**config.mk**
```make
export PLATFORM = ihp-sg13g2
export DESIGN_NAME = ctrl_cabina_flat
export DESIGN_NICKNAME = d
export VERILOG_FILES = /design/src/rtl/ctrl_cabina_if.sv /design/src/rtl/ctrl_cabina.sv /design/src/flat_wrapper.sv
export SDC_FILE = /design/constraint.sdc
export NUM_CORES = 1
export LEC_CHECK = 0
export BUFFER_PORTS_ARGS = -buffer_cell sg13g2_buf_2
export CORE_AREA = 20 20 83 86
export CTS_BUF_LIST = sg13g2_buf_4 sg13g2_buf_8 sg13g2_buf_16
export CTS_CLUSTER_DIAMETER = 50
export DETAILED_ROUTE_END_ITERATION = 16
export DIE_AREA = 0 0 103 106
export GPL_TIMING_DRIVEN = 0
export PLACE_DENSITY_LB_ADDON = 0.12
export SETUP_SLACK_MARGIN = 0.3
export SLEW_MARGIN = 20
export SYNTH_ARGS = -nofsm -noshare
export SYNTH_HDL_FRONTEND = slang
export SYNTH_SLANG_ARGS = --single-unit
```
**constraint.sdc**
```tcl
create_clock -name clk -period 1.5 [get_ports clk]
set_clock_uncertainty 0.2 [all_clocks]
set_input_delay 0.075 -clock clk [delete_from_list [all_inputs] [get_ports clk]]
set_output_delay 0.075 -clock clk [all_outputs]
set_load 0.05 [all_outputs]
```
**src/rtl/ctrl_cabina_if.sv**
```systemverilog
// Sensor input register link for the cabin-safety controller.
// The controller (master) drives the sample strobe EN. The input register (slave)
// returns the registered Temp/Ca/Pre values that it captured on that strobe.
interface ctrl_cabina_if;
  logic       EN;    // one-cycle sample strobe to the register enable
  logic [4:0] Temp;  // registered temperature
  logic       Ca;    // registered ignition (1 = car on)
  logic       Pre;   // registered presence (1 = occupant detected)

  modport master (output EN, input Temp, Ca, Pre);
  modport slave  (input EN, output Temp, Ca, Pre);
endinterface

```
**src/rtl/ctrl_cabina.sv**
```systemverilog
// Cabin-safety controller.
// A free-running divider strobes the sensor input register every SAMPLE_DIV cycles.
// One cycle after each strobe the freshly registered sample is evaluated by a
// 4-state FSM. A saturating hot-sample counter makes the occupant alarm require
// PERSIST consecutive hot samples. Once raised, the alarm latches until the
// ignition comes on or the occupant leaves.
module ctrl_cabina #(
  parameter int         SAMPLE_DIV = 1000,  // cycles per sample period, >= 2
  parameter logic [4:0] T_HOT      = 5'd25, // Temp >= T_HOT is hot
  parameter int         PERSIST    = 3      // consecutive hot samples for alarm, >= 1
) (
  input  logic                 clk,
  input  logic                 rst,
  ctrl_cabina_if.master        bus,
  output logic                 fan,
  output logic                 alarm,
  output logic [1:0]           state
);

  localparam int DIV_W = (SAMPLE_DIV > 1) ? $clog2(SAMPLE_DIV) : 1;
  localparam int HOT_W = $clog2(PERSIST + 1);

  localparam logic [DIV_W-1:0] DIV_LAST = DIV_W'(SAMPLE_DIV - 1);
  // EN is registered, so it is set one count early to be high while div_cnt == DIV_LAST.
  localparam logic [DIV_W-1:0] DIV_PRE  = DIV_W'(SAMPLE_DIV - 2);
  localparam logic [HOT_W-1:0] HOT_MAX  = HOT_W'(PERSIST);

  typedef enum logic [1:0] {
    IDLE  = 2'b00,
    COOL  = 2'b01,
    WATCH = 2'b10,
    ALARM = 2'b11
  } state_t;

  logic [DIV_W-1:0] div_cnt;
  logic             eval;
  logic [HOT_W-1:0] hot_cnt;
  state_t           state_q;

  logic             hot;
  logic [HOT_W-1:0] hot_inc;
  logic [HOT_W-1:0] hot_nxt;
  state_t           state_nxt;

  // Sample timer: wrap-around divider, registered EN strobe, and eval = EN delayed by one cycle.
  always_ff @(posedge clk) begin
    // NOTE: sequential state uses non-blocking assignments so every register
    // samples the pre-edge values, whatever the statement order.
    if (rst) begin
      div_cnt <= '0;
      bus.EN  <= 1'b0;
      eval    <= 1'b0;
    end else begin
      div_cnt <= (div_cnt == DIV_LAST) ? '0 : div_cnt + 1'b1;
      bus.EN  <= (div_cnt == DIV_PRE);
      eval    <= bus.EN;
    end
  end

  // Next-state and next hot count, from the registered sample (rules in priority order).
  always_comb begin
    // NOTE: every output of this block gets a default first. That way no path
    // leaves a value unassigned and no latch is inferred.
    state_nxt = state_q;
    hot_nxt   = hot_cnt;
    hot       = (bus.Temp >= T_HOT);
    hot_inc   = (hot_cnt == HOT_MAX) ? HOT_MAX : hot_cnt + 1'b1;

    if (bus.Ca) begin
      // Ignition on overrides everything, including a latched alarm.
      state_nxt = hot ? COOL : IDLE;
      hot_nxt   = '0;
    end else if (!bus.Pre) begin
      // Nobody inside: nothing to protect.
      state_nxt = IDLE;
      hot_nxt   = '0;
    end else if (state_q == ALARM) begin
      // Occupant still present with ignition off: the alarm latches even if the cabin cools.
      state_nxt = ALARM;
    end else if (!hot) begin
      // A cool sample breaks the hot streak.
      state_nxt = IDLE;
      hot_nxt   = '0;
    end else begin
      // Another consecutive hot sample with an occupant and ignition off.
      hot_nxt   = hot_inc;
      state_nxt = (hot_inc >= HOT_MAX) ? ALARM : WATCH;
    end
  end

  // FSM register and registered fan/alarm outputs, updated only on eval cycles.
  always_ff @(posedge clk) begin
    if (rst) begin
      state_q <= IDLE;
      hot_cnt <= '0;
      fan     <= 1'b0;
      alarm   <= 1'b0;
    end else if (eval) begin
      state_q <= state_nxt;
      hot_cnt <= hot_nxt;
      fan     <= (state_nxt == COOL) || (state_nxt == ALARM);
      alarm   <= (state_nxt == ALARM);
    end
  end

  assign state = state_q;

endmodule

```
**src/flat_wrapper.sv**
```systemverilog
// flat-port wrapper written by rule: the top's interface ports become plain ports
module ctrl_cabina_flat 
#(
  parameter int         SAMPLE_DIV = 1000,                                   
  parameter logic [4:0] T_HOT      = 5'd25,                        
  parameter int         PERSIST    = 3                                                
)
  (clk, rst, fan, alarm, state, bus_EN, bus_Temp, bus_Ca, bus_Pre);
  ctrl_cabina_if bus_i ();
  input  logic clk;
  input  logic rst;
  output logic fan;
  output logic alarm;
  output logic [1:0] state;
  output wire logic [$bits(bus_i.EN)-1:0] bus_EN;
  input wire logic [$bits(bus_i.Temp)-1:0] bus_Temp;
  input wire logic [$bits(bus_i.Ca)-1:0] bus_Ca;
  input wire logic [$bits(bus_i.Pre)-1:0] bus_Pre;
  assign bus_EN = bus_i.EN;
  assign bus_i.Temp = bus_Temp;
  assign bus_i.Ca = bus_Ca;
  assign bus_i.Pre = bus_Pre;
  ctrl_cabina #(.SAMPLE_DIV(SAMPLE_DIV), .T_HOT(T_HOT), .PERSIST(PERSIST)) u_core (.clk(clk), .rst(rst), .bus(bus_i), .fan(fan), .alarm(alarm), .state(state));
endmodule
```
# == Word-level counts from Yosys, hierarchy flattened ==
# Index checks and enable logic that the tools add are counted.
# word_totals
reg_bits,18
word_cells,32
# op_classes
n_addsub,2
n_lt_le_gt_ge,2
n_eq_ne,7
muxes,11
reduce_logical,3
# op_table
operator,count
$eq A10 B10 Y1 const B,2
$mux W2,9
$add A10 B1 Y10 const B,1
$eq A2 B2 Y1 const B,3
$ge A5 B5 Y1 const B,1
$ne A3 B3 Y1 const B,1
$add A2 B1 Y2 const B,1
$eq A2 B1 Y1 const B,1
$ge A2 B2 Y1 const B,1
$mux W1,2
$reduce_and A2 Y1,1
$reduce_or A2 Y1,1
$logic_or A1 B1 Y1,1

# == Logic depth before layout (Yosys ltp) ==
# Gate-level depths: netlist (run 1).
# logic_depth
word_depth,10
ltp_mapped,5
ltp_nobuf,4

# == Worst setup path after synthesis (run 1) ==
# Ideal clock, no wire load.
# synth_path
kind,register -> register
from,register u_core.fan (netlist name)
to,register u_core.alarm
setup_ns,0.130
arrival_ns,0.868
required_ns,1.170
setup_slack_ns,0.302
stages_incl_launch_ff,5
path_buffers,0
period_less_slack_ns,1.198
cell_sequence,dfrbpq_1 > nand2_1 > o21ai_1 > o21ai_1 > nor3_1
# synth_lines
element,line,text
end signal: assignment,ctrl_cabina.sv:102,alarm <= (state_nxt == ALARM);
end: declaration,ctrl_cabina.sv:16,"output logic alarm,"

# == Worst setup path in the final report (run 1) ==
# layout_path
from,register u_core.div_cnt[8]
to,register u_core.div_cnt[9]
# layout_via
elab_chain_cells,2
# layout_rtl
element,line,text
start: declaration,ctrl_cabina.sv:35,logic [DIV_W-1:0] div_cnt;
start signal: assignment,ctrl_cabina.sv:54,div_cnt <= (div_cnt == DIV_LAST) ? '0 : div_cnt + 1'b1;
"parallel branches: the longest is 2 deep, another holds $add A10 B1 Y10",-,
# Parallel ways; which one is timed is not known.
# A chain may end at the register's enable or synchronous reset.

==> results of run 1 <==
## logic make-up (layout without fill, tap and decap cells)
family	count (synthesis)	in the layout	share of synthesized area
compound gates	6	6	0.0406
xor+xnor	9	9	0.0914
other cells	1	17	0.00508
buf+inv	6	33	0.0266
simple gates	43	43	0.254
flops	17	17	0.582
## report_power, final
part	total, mW	switching [mW]	internal, mW
sequential	0.625	0.00514	0.620
clock	0.239	0.110	0.128
combinational	0.0336	0.0159	0.0177
## cell type report
cell class                 count  share of cell area
buffer                         2              0.0118
clock inverter                 3             0.00882
tie                           17              0.0667
sequential                    17               0.451
timing repair buffer          19               0.107
inverter                       4              0.0118
clock buffer                   5              0.0392
multi-input combinational     58               0.304
## routing by layer
layer	track usage	vias to the layer above	wire, um
Metal1	-	348	-
Metal2	0.0841	242	1240
Metal3	0.0481	6	939
Metal5	0	-	0
Metal4	0	0	27
## worst max-delay path: stages, from the launching register on
cell and delay, ns:
dfrbpq_1 0.21, nand4_1 0.17, nor4_2 0.14, a21o_1 0.15, buf_4 0.11, nor2_1 0.04
## sequential cells by signal, indices dropped and copies added, names as in the netlist
signal and count:
u_core.state 1, u_core.bus.EN 1, u_core.alarm 1, u_core.fan 1
u_core.eval 1, u_core.hot_cnt 2, u_core.div_cnt 10
## timing repair
action                     CTS  global route
hold endpoints to repair     5             0
gates resized for setup      1             2
hold buffers                 4             0
setup buffers                0             2
pin swaps                    0             3
setup endpoints to repair    8            12
## worst min path at each step
stage	cells after the start	slack [ns]	end
detailed placement	2	0.04	u_core.div_cnt[0]$_SDFF_PP0_
finish	5	0.001	u_core.fan$_SDFFE_PP0P_
CTS	5	0.001	u_core.fan$_SDFFE_PP0P_
global route	5	0.03	u_core.fan$_SDFFE_PP0P_
floorplan	1	-0.07	u_core.eval$_SDFF_PP0_
global placement	2	0.03	u_core.eval$_SDFF_PP0_
## per-stage QoR
stage	util	hold slack, ns	setup WS, ns	power [mW]
detailed placement	0.441	0.0363	0.297	0.658
global placement	0.441	0.0253	0.297	0.657
global route	0.490	0.0260	0.299	0.927
finish	0.490	0.00116	0.362	0.898
CTS	0.485	0.00100	0.324	0.906
floorplan	-	-0.0722	0.302	0.646
## cells in the final DEF (no fill, tap or decap)
cell type / n
a21oi_1: 1
and4_1: 1
dlygate4sd3_1: 4
xnor2_1: 6
dfrbpq_1: 16
buf_1: 3
and2_1: 2
nand2b_1: 1
buf_4: 6
nor4_2: 1
nor3_1: 8
xor2_1: 3
buf_2: 13
a21o_1: 1
o21ai_1: 4
and3_1: 1
nor2_1: 17
nor2b_1: 2
nand2_1: 6
nand4_1: 2
dfrbpq_2: 1
nand3_1: 2
tiehi: 17
inv_1: 7
==> metrics.cfg, run 1 <==
[die]
io_pins = 14
taps = 0
num_rows = 16
start_util = 0.379
core_area_um2 = 3770
die_y_um = 106
die_area_um2 = 10900
die_w_um = 103

[timing]
maxSlewViolCount = 0
hold_violations = 0
slew_headroom = 0.921
finalSetupViolCount = 0
worstMarginPinSlew_ns = 0.197
max_freq_mhz = 879
fin_crit_sh = 0.758
tns_ns = 0
fanout_violations = 0
period_minus_slack_ns = 1.14
rsz0062_at_grt = false

[global_routing]
grt_antenna_before_repair = 0
grt_usage = 0.0317
grt_max_degree = 9
grt.overflow.total = 0
grt_pass1_vias = 623
grt_first_pass_wirelength_mm = 3.60

[worst_setup_path]
r2r-end = u_core.div_cnt[9]$_SDFF_PP0_
critPathCapture = u_core.div_cnt[9]$_SDFF_PP0_
cp-end-kind = register
cp_max_fo = 8
worstPathRequired_ns = 1.37
regToRegSetupSlack_ns = 0.36
critPathLaunch = u_core.div_cnt[8]$_SDFF_PP0_
reg2reg_from = u_core.div_cnt[8]$_SDFF_PP0_
reg2reg_depth = 5
worst-endpoint-arrival_ns = 1.01
startpoint_type = register
critical_path_class = reg -> reg

[worst_hold_path]
hold_class = in -> reg
min-delay-start = bus_Pre

[finish]
final_cells = 125
drive_gt1_frac = 0.168
areaGrowthSynthToFinish_pct = 29.4
multi_input_area_um2 = 562
final_area_um2 = 1850
nets = 133
seqCellArea_um2 = 835
antennaDiodeCount = 0
filler_cell_count = 227

[detailed_routing]
dr.pass1.iters = 4
wirelength_mm = 2.21
antenna_left = 0
vias = 596
wl_per_cell_um = 17.7
drt_iter0_drc = 27
route.detailed.drc = 0
routed_via_density = 4.77

[clock_tree]
clk_pin_slew_ns = 0.04
cts_tree = built
cts_buffers = 5
cts.root.buffer_cell = buf_4
cts.sinks = 17
cts.htree.levels = 2
clock_latency_ns = 0.18
clock_path_buffers = 2

[power_and_ir_drop]
power_density_nw_per_um2 = 485
p_leak_nw = 127
ir_drop_uv = 2060

[flow_run]
maxCapViolations = 0

[placed_design]
port_buffers = 13
placed_cells = 111
gp_routability_congestion = 0.518
place_hpwl_mm = 1.61
dpl_cell_area_um2 = 1660

[synth]
yosys.area.top_type_share = 0.582
ys_types = 21
avgSynthCellArea_um2 = 17.4
synthTopCellsByCount = dfrbpq_1, nor2_1, nor3_1
ys_warn_count = 1
synthCells = 82
synth-seq-cells = 17
synthFlopType = dfrbpq_1
synthTopCellsByArea = dfrbpq_1, nor2_1, xnor2_1
synth-seq-area-share = 0.582
synth.cell_area_um2 = 1430
synth.largest_area_cell = dfrbpq_1

[status]
status = completed

No activity file was read; power rests on OpenSTA's default activity.
==> run 2, diff against run 1 <==
Settings changed: ABC_AREA set to 1.
Clock period 1.5 ns to 1.1 ns, I/O delays scaled along.
==> metrics.cfg, run 2 <==
[timing]
fin_crit_sh = 1.03
fanout_violations = 0
hold_ws_ns = -0.171
maxSlewViolCount = 0
rsz0062_at_grt = true
worstMarginPinSlew_ns = 0.170
fin_ws_ns = -0.0316
period_minus_slack_ns = 1.13
slew_headroom = 0.932
hold_violations = 17
finalSetupViolCount = 4
max_freq_mhz = 884

[detailed_routing]
metal2Wirelength_mm = 1.52
dr_wl_metal4_um = 26
antenna_left = 0
wl_per_cell_um = 16.9
routed_via_density = 4.67
dr_wl_metal3_mm = 1.11
wirelength_mm = 2.66
drt_iter0_drc = 26
route.detailed.drc = 0
vias = 733
dr.pass1.iters = 4

[global_routing]
grt_usage = 0.0371
grt_pass1_vias = 728
grt_first_pass_wirelength_mm = 4.26
grt.overflow.total = 0
grt_antenna_before_repair = 0
grt_max_degree = 6

[power_and_ir_drop]
power.switching_mw = 0.184
swShare = 0.151
power_frac_clock = 0.271
seqPwrFrac = 0.695
power_frac_comb = 0.034
p_leak_nw = 112
ir_drop_uv = 3190
internal_power_mw = 1.04
power_density_nw_per_um2 = 558

[worst_setup_path]
critPathLaunch = u_core.div_cnt[0]$_SDFF_PP0_
reg2reg_from = u_core.div_cnt[0]$_SDFF_PP0_
cp_cell_sequence = nand3_1 -> nor3_2 -> buf_2 -> nand2_2 -> nor2_2 -> nor2_2 -> nor2_2
startpoint_type = register
critical_path_class = reg -> reg
cpPeakStageDelay_ns = 0.20
cpMostUsedCell = nor2_2
worst-endpoint-arrival_ns = 1.00
critPathTopFamily = simple AND/OR/NAND/NOR gates
cp_slowest_cell = dfrbpq_2
cp_max_fo = 5
cp-end-kind = register
crit_buf_inv = 1
worstPathRequired_ns = 0.97

[synth]
yosysMostFrequentCell = nor2_1
avgSynthCellArea_um2 = 15.0
synth.cell_area_um2 = 1470
ys_warn_count = 1
synth-seq-cells = 17
synthTopCellsByCount = nor2_1, dfrbpq_1, inv_1
ys_types = 18
synth-seq-area-share = 0.567
synthFlopType = dfrbpq_1
yosys.area.top_type_share = 0.567
synth.largest_area_cell = dfrbpq_1
synthTopCellsByArea = dfrbpq_1, nor2_1, nor3_1
synthCells = 98

[die]
num_rows = 16
die_y_um = 106
die_w_um = 103
io_pins = 14
core_area_um2 = 3770
start_util = 0.389
taps = 0
die_area_um2 = 10900

[clock_tree]
clock_path_buffers = 2
cts_buffers = 5
cts.htree.levels = 2
clock_latency_ns = 0.19
cts.root.buffer_cell = buf_4
cts_tree = built
cts.sinks = 17
clk_pin_slew_ns = 0.04

[finish]
largest_reg_flops = 10
largest-register = u_core.div_cnt
drive_gt1_frac = 0.350
filler_cell_count = 214
postLayoutCoreUtil = 0.581
reg_top3 = u_core.div_cnt (10), u_core.hot_cnt (2)
nets = 165
antennaDiodeCount = 0
areaGrowthSynthToFinish_pct = 49.1
multi_input_area_um2 = 622
most-common-layout-cells = nor2_1, tiehi, buf_1
seqCellArea_um2 = 849

[placed_design]
port_buffers = 13
gp_routability_congestion = 0.515
place_hpwl_mm = 1.72

[worst_hold_path]
hold_class = in -> reg
min-delay-start = rst

[status]
violations = negative hold slack, negative setup slack
status = finished, violations left

[flow_run]
maxCapViolations = 0

## run 2: cell types whose count changed in the layout (fill, tap and decap cells not counted), moves of 3 or more
| cell | delta |
|---|---|
| nand2_2 | +5 |
| dlygate4sd3_1 | -4 |
| nor2_2 | +7 |
| xor2_1 | -3 |
| buf_8 | +4 |
| inv_1 | +7 |
| dfrbpq_2 | +8 |
| nor3_2 | +5 |
| xnor2_1 | -6 |
| dfrbpq_1 | -8 |
| buf_1 | +13 |
## run 2: cell type report
| class | count | area share |
|---|---|---|
| multi-input combinational | 66 | 0.284 |
| sequential | 17 | 0.387 |
| buffer | 1 | 0.0108 |
| tie | 17 | 0.0563 |
| clock buffer | 5 | 0.0331 |
| clock inverter | 3 | 0.00745 |
| inverter | 13 | 0.0339 |
| timing repair buffer | 35 | 0.187 |
## run 2: per-layer routing
metal | part of all wire | vias to the layer above | global-route usage
Metal3 | 0.42 | 6 | 0.0569
Metal2 | 0.57 | 307 | 0.0975
Metal5 | 0 | - | 0
Metal4 | 0.0098 | 0 | 0
Metal1 | - | 420 | -
## run 2: timing repair
item,4_1_cts,5_1_grt
pin swaps,10,6
resized for setup,14,18
gates cloned,0,0
setup buffers,16,6
endpoints found under the hold margin,17,14
setup endpoints to repair,16,19
## run 2: cell families after synthesis
| group | count (synthesis) | synth area share |
|---|---|---|
| flip-flops | 17 | 0.567 |
| AO/OA/AOI/OAI | 5 | 0.0309 |
| other | 1 | 0.00494 |
| AND/OR/NAND/NOR | 61 | 0.344 |
| buffers and inverters | 14 | 0.0531 |
## run 2: worst paths after layout
kind / end / slack [ns] / depth (start not counted)
worst max-delay path: u_core.div_cnt[8]$_SDFF_PP0_ / -0.03 / 7
worst min register to register: u_core.div_cnt[0]$_SDFF_PP0_ / 0.08 / 1
worst min-delay path: u_core.eval$_SDFF_PP0_ / -0.17 / 2
worst max register to register: u_core.div_cnt[8]$_SDFF_PP0_ / -0.03 / 7
## run 2: power groups by stage
| stage | combinational [mW] | clock (mW) | sequential, mW |
|---|---|---|---|
| CTS | 0.0379 | 0.342 | 0.850 |
| global route | 0.0470 | 0.378 | 0.849 |
| global placement | 0.0365 | 0 | 0.859 |
| finish | 0.0412 | 0.332 | 0.850 |
| floorplan | 0.0229 | 0 | 0.858 |
| detailed placement | 0.0372 | 0 | 0.859 |
## run 2: metrics by stage
step | setup TNS, ns | cells | power (mW) | instance area [um^2] | setup WS (ns)
CTS | -0.213 | 151 | 1.23 | 2040 | -0.0600
finish | -0.0627 | 157 | 1.22 | 2190 | -0.0316
global placement | -0.154 | 127 | 0.896 | 1750 | -0.0714
global route | -0.597 | 157 | 1.27 | 2190 | -0.145
floorplan | 0 | 114 | 0.881 | 1630 | 0.0398
detailed placement | -0.160 | 127 | 0.896 | 1750 | -0.0742
==> run 3, diff against run 2 <==
Settings changed: ABC_AREA 1 to 0, CORE_AREA 20 20 83 86 to 24 24 87 90, DIE_AREA 0 0 103 106 to 0 0 111 114.
==> metrics.cfg, run 3 (synthesis results as in run 1) <==
[status]
status = finished, violations left
violations = negative hold slack

[timing]
max_freq_mhz = 925
hold_ws_ns = -0.0511
period_minus_slack_ns = 1.08
slew_headroom = 0.931
finalSetupViolCount = 0
fin_ws_ns = 0.0184
fin_crit_sh = 0.983
tns_ns = 0
fanout_violations = 0
maxSlewViolCount = 0
hold_violations = 1
worstMarginPinSlew_ns = 0.173
rsz0062_at_grt = true

[finish]
nets = 144
postLayoutCoreUtil = 0.600
largest-register = u_core.div_cnt
antennaDiodeCount = 0
seqCellArea_um2 = 847
drive_gt1_frac = 0.390
areaGrowthSynthToFinish_pct = 59.6
filler_cell_count = 195
final_common_cell = tiehi
reg_top3 = u_core.div_cnt (10), u_core.hot_cnt (2)
final_cells = 136
largest_reg_flops = 10
multi_input_area_um2 = 639
most-common-layout-cells = tiehi, nor2_2, buf_2

[global_routing]
grt_max_degree = 9
grt.overflow.total = 0
grt_first_pass_wirelength_mm = 4.08
grt_usage = 0.0315
grt_antenna_before_repair = 0
grt_pass1_vias = 681

[worst_setup_path]
reg2reg_from = u_core.div_cnt[1]$_SDFF_PP0_
critical_path_class = reg -> reg
cp_max_fo = 5
regToRegSetupSlack_ns = 0.02
cp_slowest_cell = dfrbpq_1
critPathLaunch = u_core.div_cnt[1]$_SDFF_PP0_
cp_cell_sequence = nand4_1 -> buf_2 -> nor3_1 -> xnor2_1 -> nor2_2
worst-endpoint-arrival_ns = 0.95
cpPeakStageDelay_ns = 0.24
startpoint_type = register
cp-end-kind = register
reg2reg_depth = 5
worstPathRequired_ns = 0.97
r2r-end = u_core.div_cnt[8]$_SDFF_PP0_

[detailed_routing]
route.detailed.drc = 0
routed_via_density = 4.85
drt_iter0_drc = 74
vias = 659
antenna_left = 0
wl_per_cell_um = 20.3
dr.pass1.iters = 4
wirelength_mm = 2.77

[worst_hold_path]
min_path_cells = 5
hold_class = in -> reg
min-delay-start = bus_Ca
whs_endpoint = u_core.fan$_SDFFE_PP0P_

[clock_tree]
clock_latency_ns = 0.18
cts.root.buffer_cell = buf_4
clock_path_buffers = 2
cts.htree.levels = 2
clk_pin_slew_ns = 0.04
cts_buffers = 5
cts_tree = built
cts.sinks = 17

[die]
num_rows = 16
core_area_um2 = 3800
die_w_um = 111
io_pins = 14
start_util = 0.376
die_area_um2 = 12700
taps = 0
die_y_um = 114

[power_and_ir_drop]
internal_power_mw = 1.04
power_frac_comb = 0.039
ir_drop_uv = 3170
power_density_nw_per_um2 = 537
p_leak_nw = 115
power.switching_mw = 0.182
swShare = 0.148
power_frac_clock = 0.264
seqPwrFrac = 0.697
fin_total_pwr_mw = 1.23

[placed_design]
place_ws_ns = -0.00979
place_hpwl_mm = 1.77
port_buffers = 13
placed_cells = 111
gp_routability_congestion = 0.468

[flow_run]
maxCapViolations = 0

==> run 3: cell count changes in the layout (fill, tap and decap cells not counted), sizes merged, moves of 2 or more <==
cell / before / now
buf: 41 / 36
inv: 16 / 7
nor3: 11 / 8
nand2b: 3 / 1
xor2: 0 / 3
nor2: 24 / 17
nor2b: 5 / 2
nand2: 13 / 6
xnor2: 0 / 6
==> run 3: per-layer routing <==
metal / vias up / global-route usage / wire length (um) / share of wire
Metal1: 374 / - / - / -
Metal2: 265 / 0.0868 / 1660 / 0.60
Metal5: - / 0 / 0 / 0
Metal3: 20 / 0.0449 / 1040 / 0.37
Metal4: 0 / 0 / 71 / 0.026
==> run 3: stage by stage <==
step / cell area [um^2] / hold slack [ns]
floorplan: 1610 / -0.0922
global placement: 1730 / 0.00605
detailed placement: 1730 / 0.0109
CTS: 2110 / -0.0618
global route: 2280 / -0.0506
finish: 2280 / -0.0511
==> run 3: repair_timing <==
action                                  in CTS  in global routing
hold buffers                                 1                  1
endpoints found under the setup margin      16                 19
endpoints found under the hold margin       15                 10
pin swaps                                    9                  4
setup buffers                               11                  5
gates resized for setup                     25                 14
cloned                                       0                  0
==> run 3: how the worst max path moves through the flow <==
| stage | endpoint | slack, ns | cells past startpoint |
|---|---|---|---|
| 2_1_floorplan | u_core.alarm$_SDFFE_PP0P_ | 0.03 | 4 |
| 5_1_grt | u_core.div_cnt[8]$_SDFF_PP0_ | -0.03 | 5 |
| 4_1_cts | u_core.div_cnt[8]$_SDFF_PP0_ | -0.01 | 5 |
| 6_report | u_core.div_cnt[8]$_SDFF_PP0_ | 0.02 | 5 |
| 3_5_place_dp | u_core.hot_cnt[0]$_SDFFE_PP0P_ | -0.01 | 4 |
| 3_3_place_gp | u_core.div_cnt[9]$_SDFF_PP0_ | -0.01 | 5 |
==> run 3: power by group through the flow <==
stage                     Sequential [mW]  Combinational, mW  Clock, mW
after floorplan                     0.861             0.0267          0
after global placement              0.863             0.0400          0
after detailed placement            0.863             0.0408          0
after CTS                           0.854             0.0448      0.332
after global routing                0.854             0.0535      0.365
final                               0.855             0.0484      0.324
==> run 3: worst max-delay path: cells and delay by family (launching register included) <==
family / cells / cell delay [ns]
simple gates: 3 / 0.29
buf+inv: 1 / 0.11
xor+xnor: 1 / 0.13
flops: 1 / 0.24
==> run 3: cell type report <==
type	instances	share of cell area
clock buffer	5	0.0318
clock inverter	3	0.00715
timing repair buffer	30	0.216
buffer	2	0.0302
sequential	17	0.371
inverter	4	0.00954
tie	17	0.0541
multi-input combinational	58	0.280
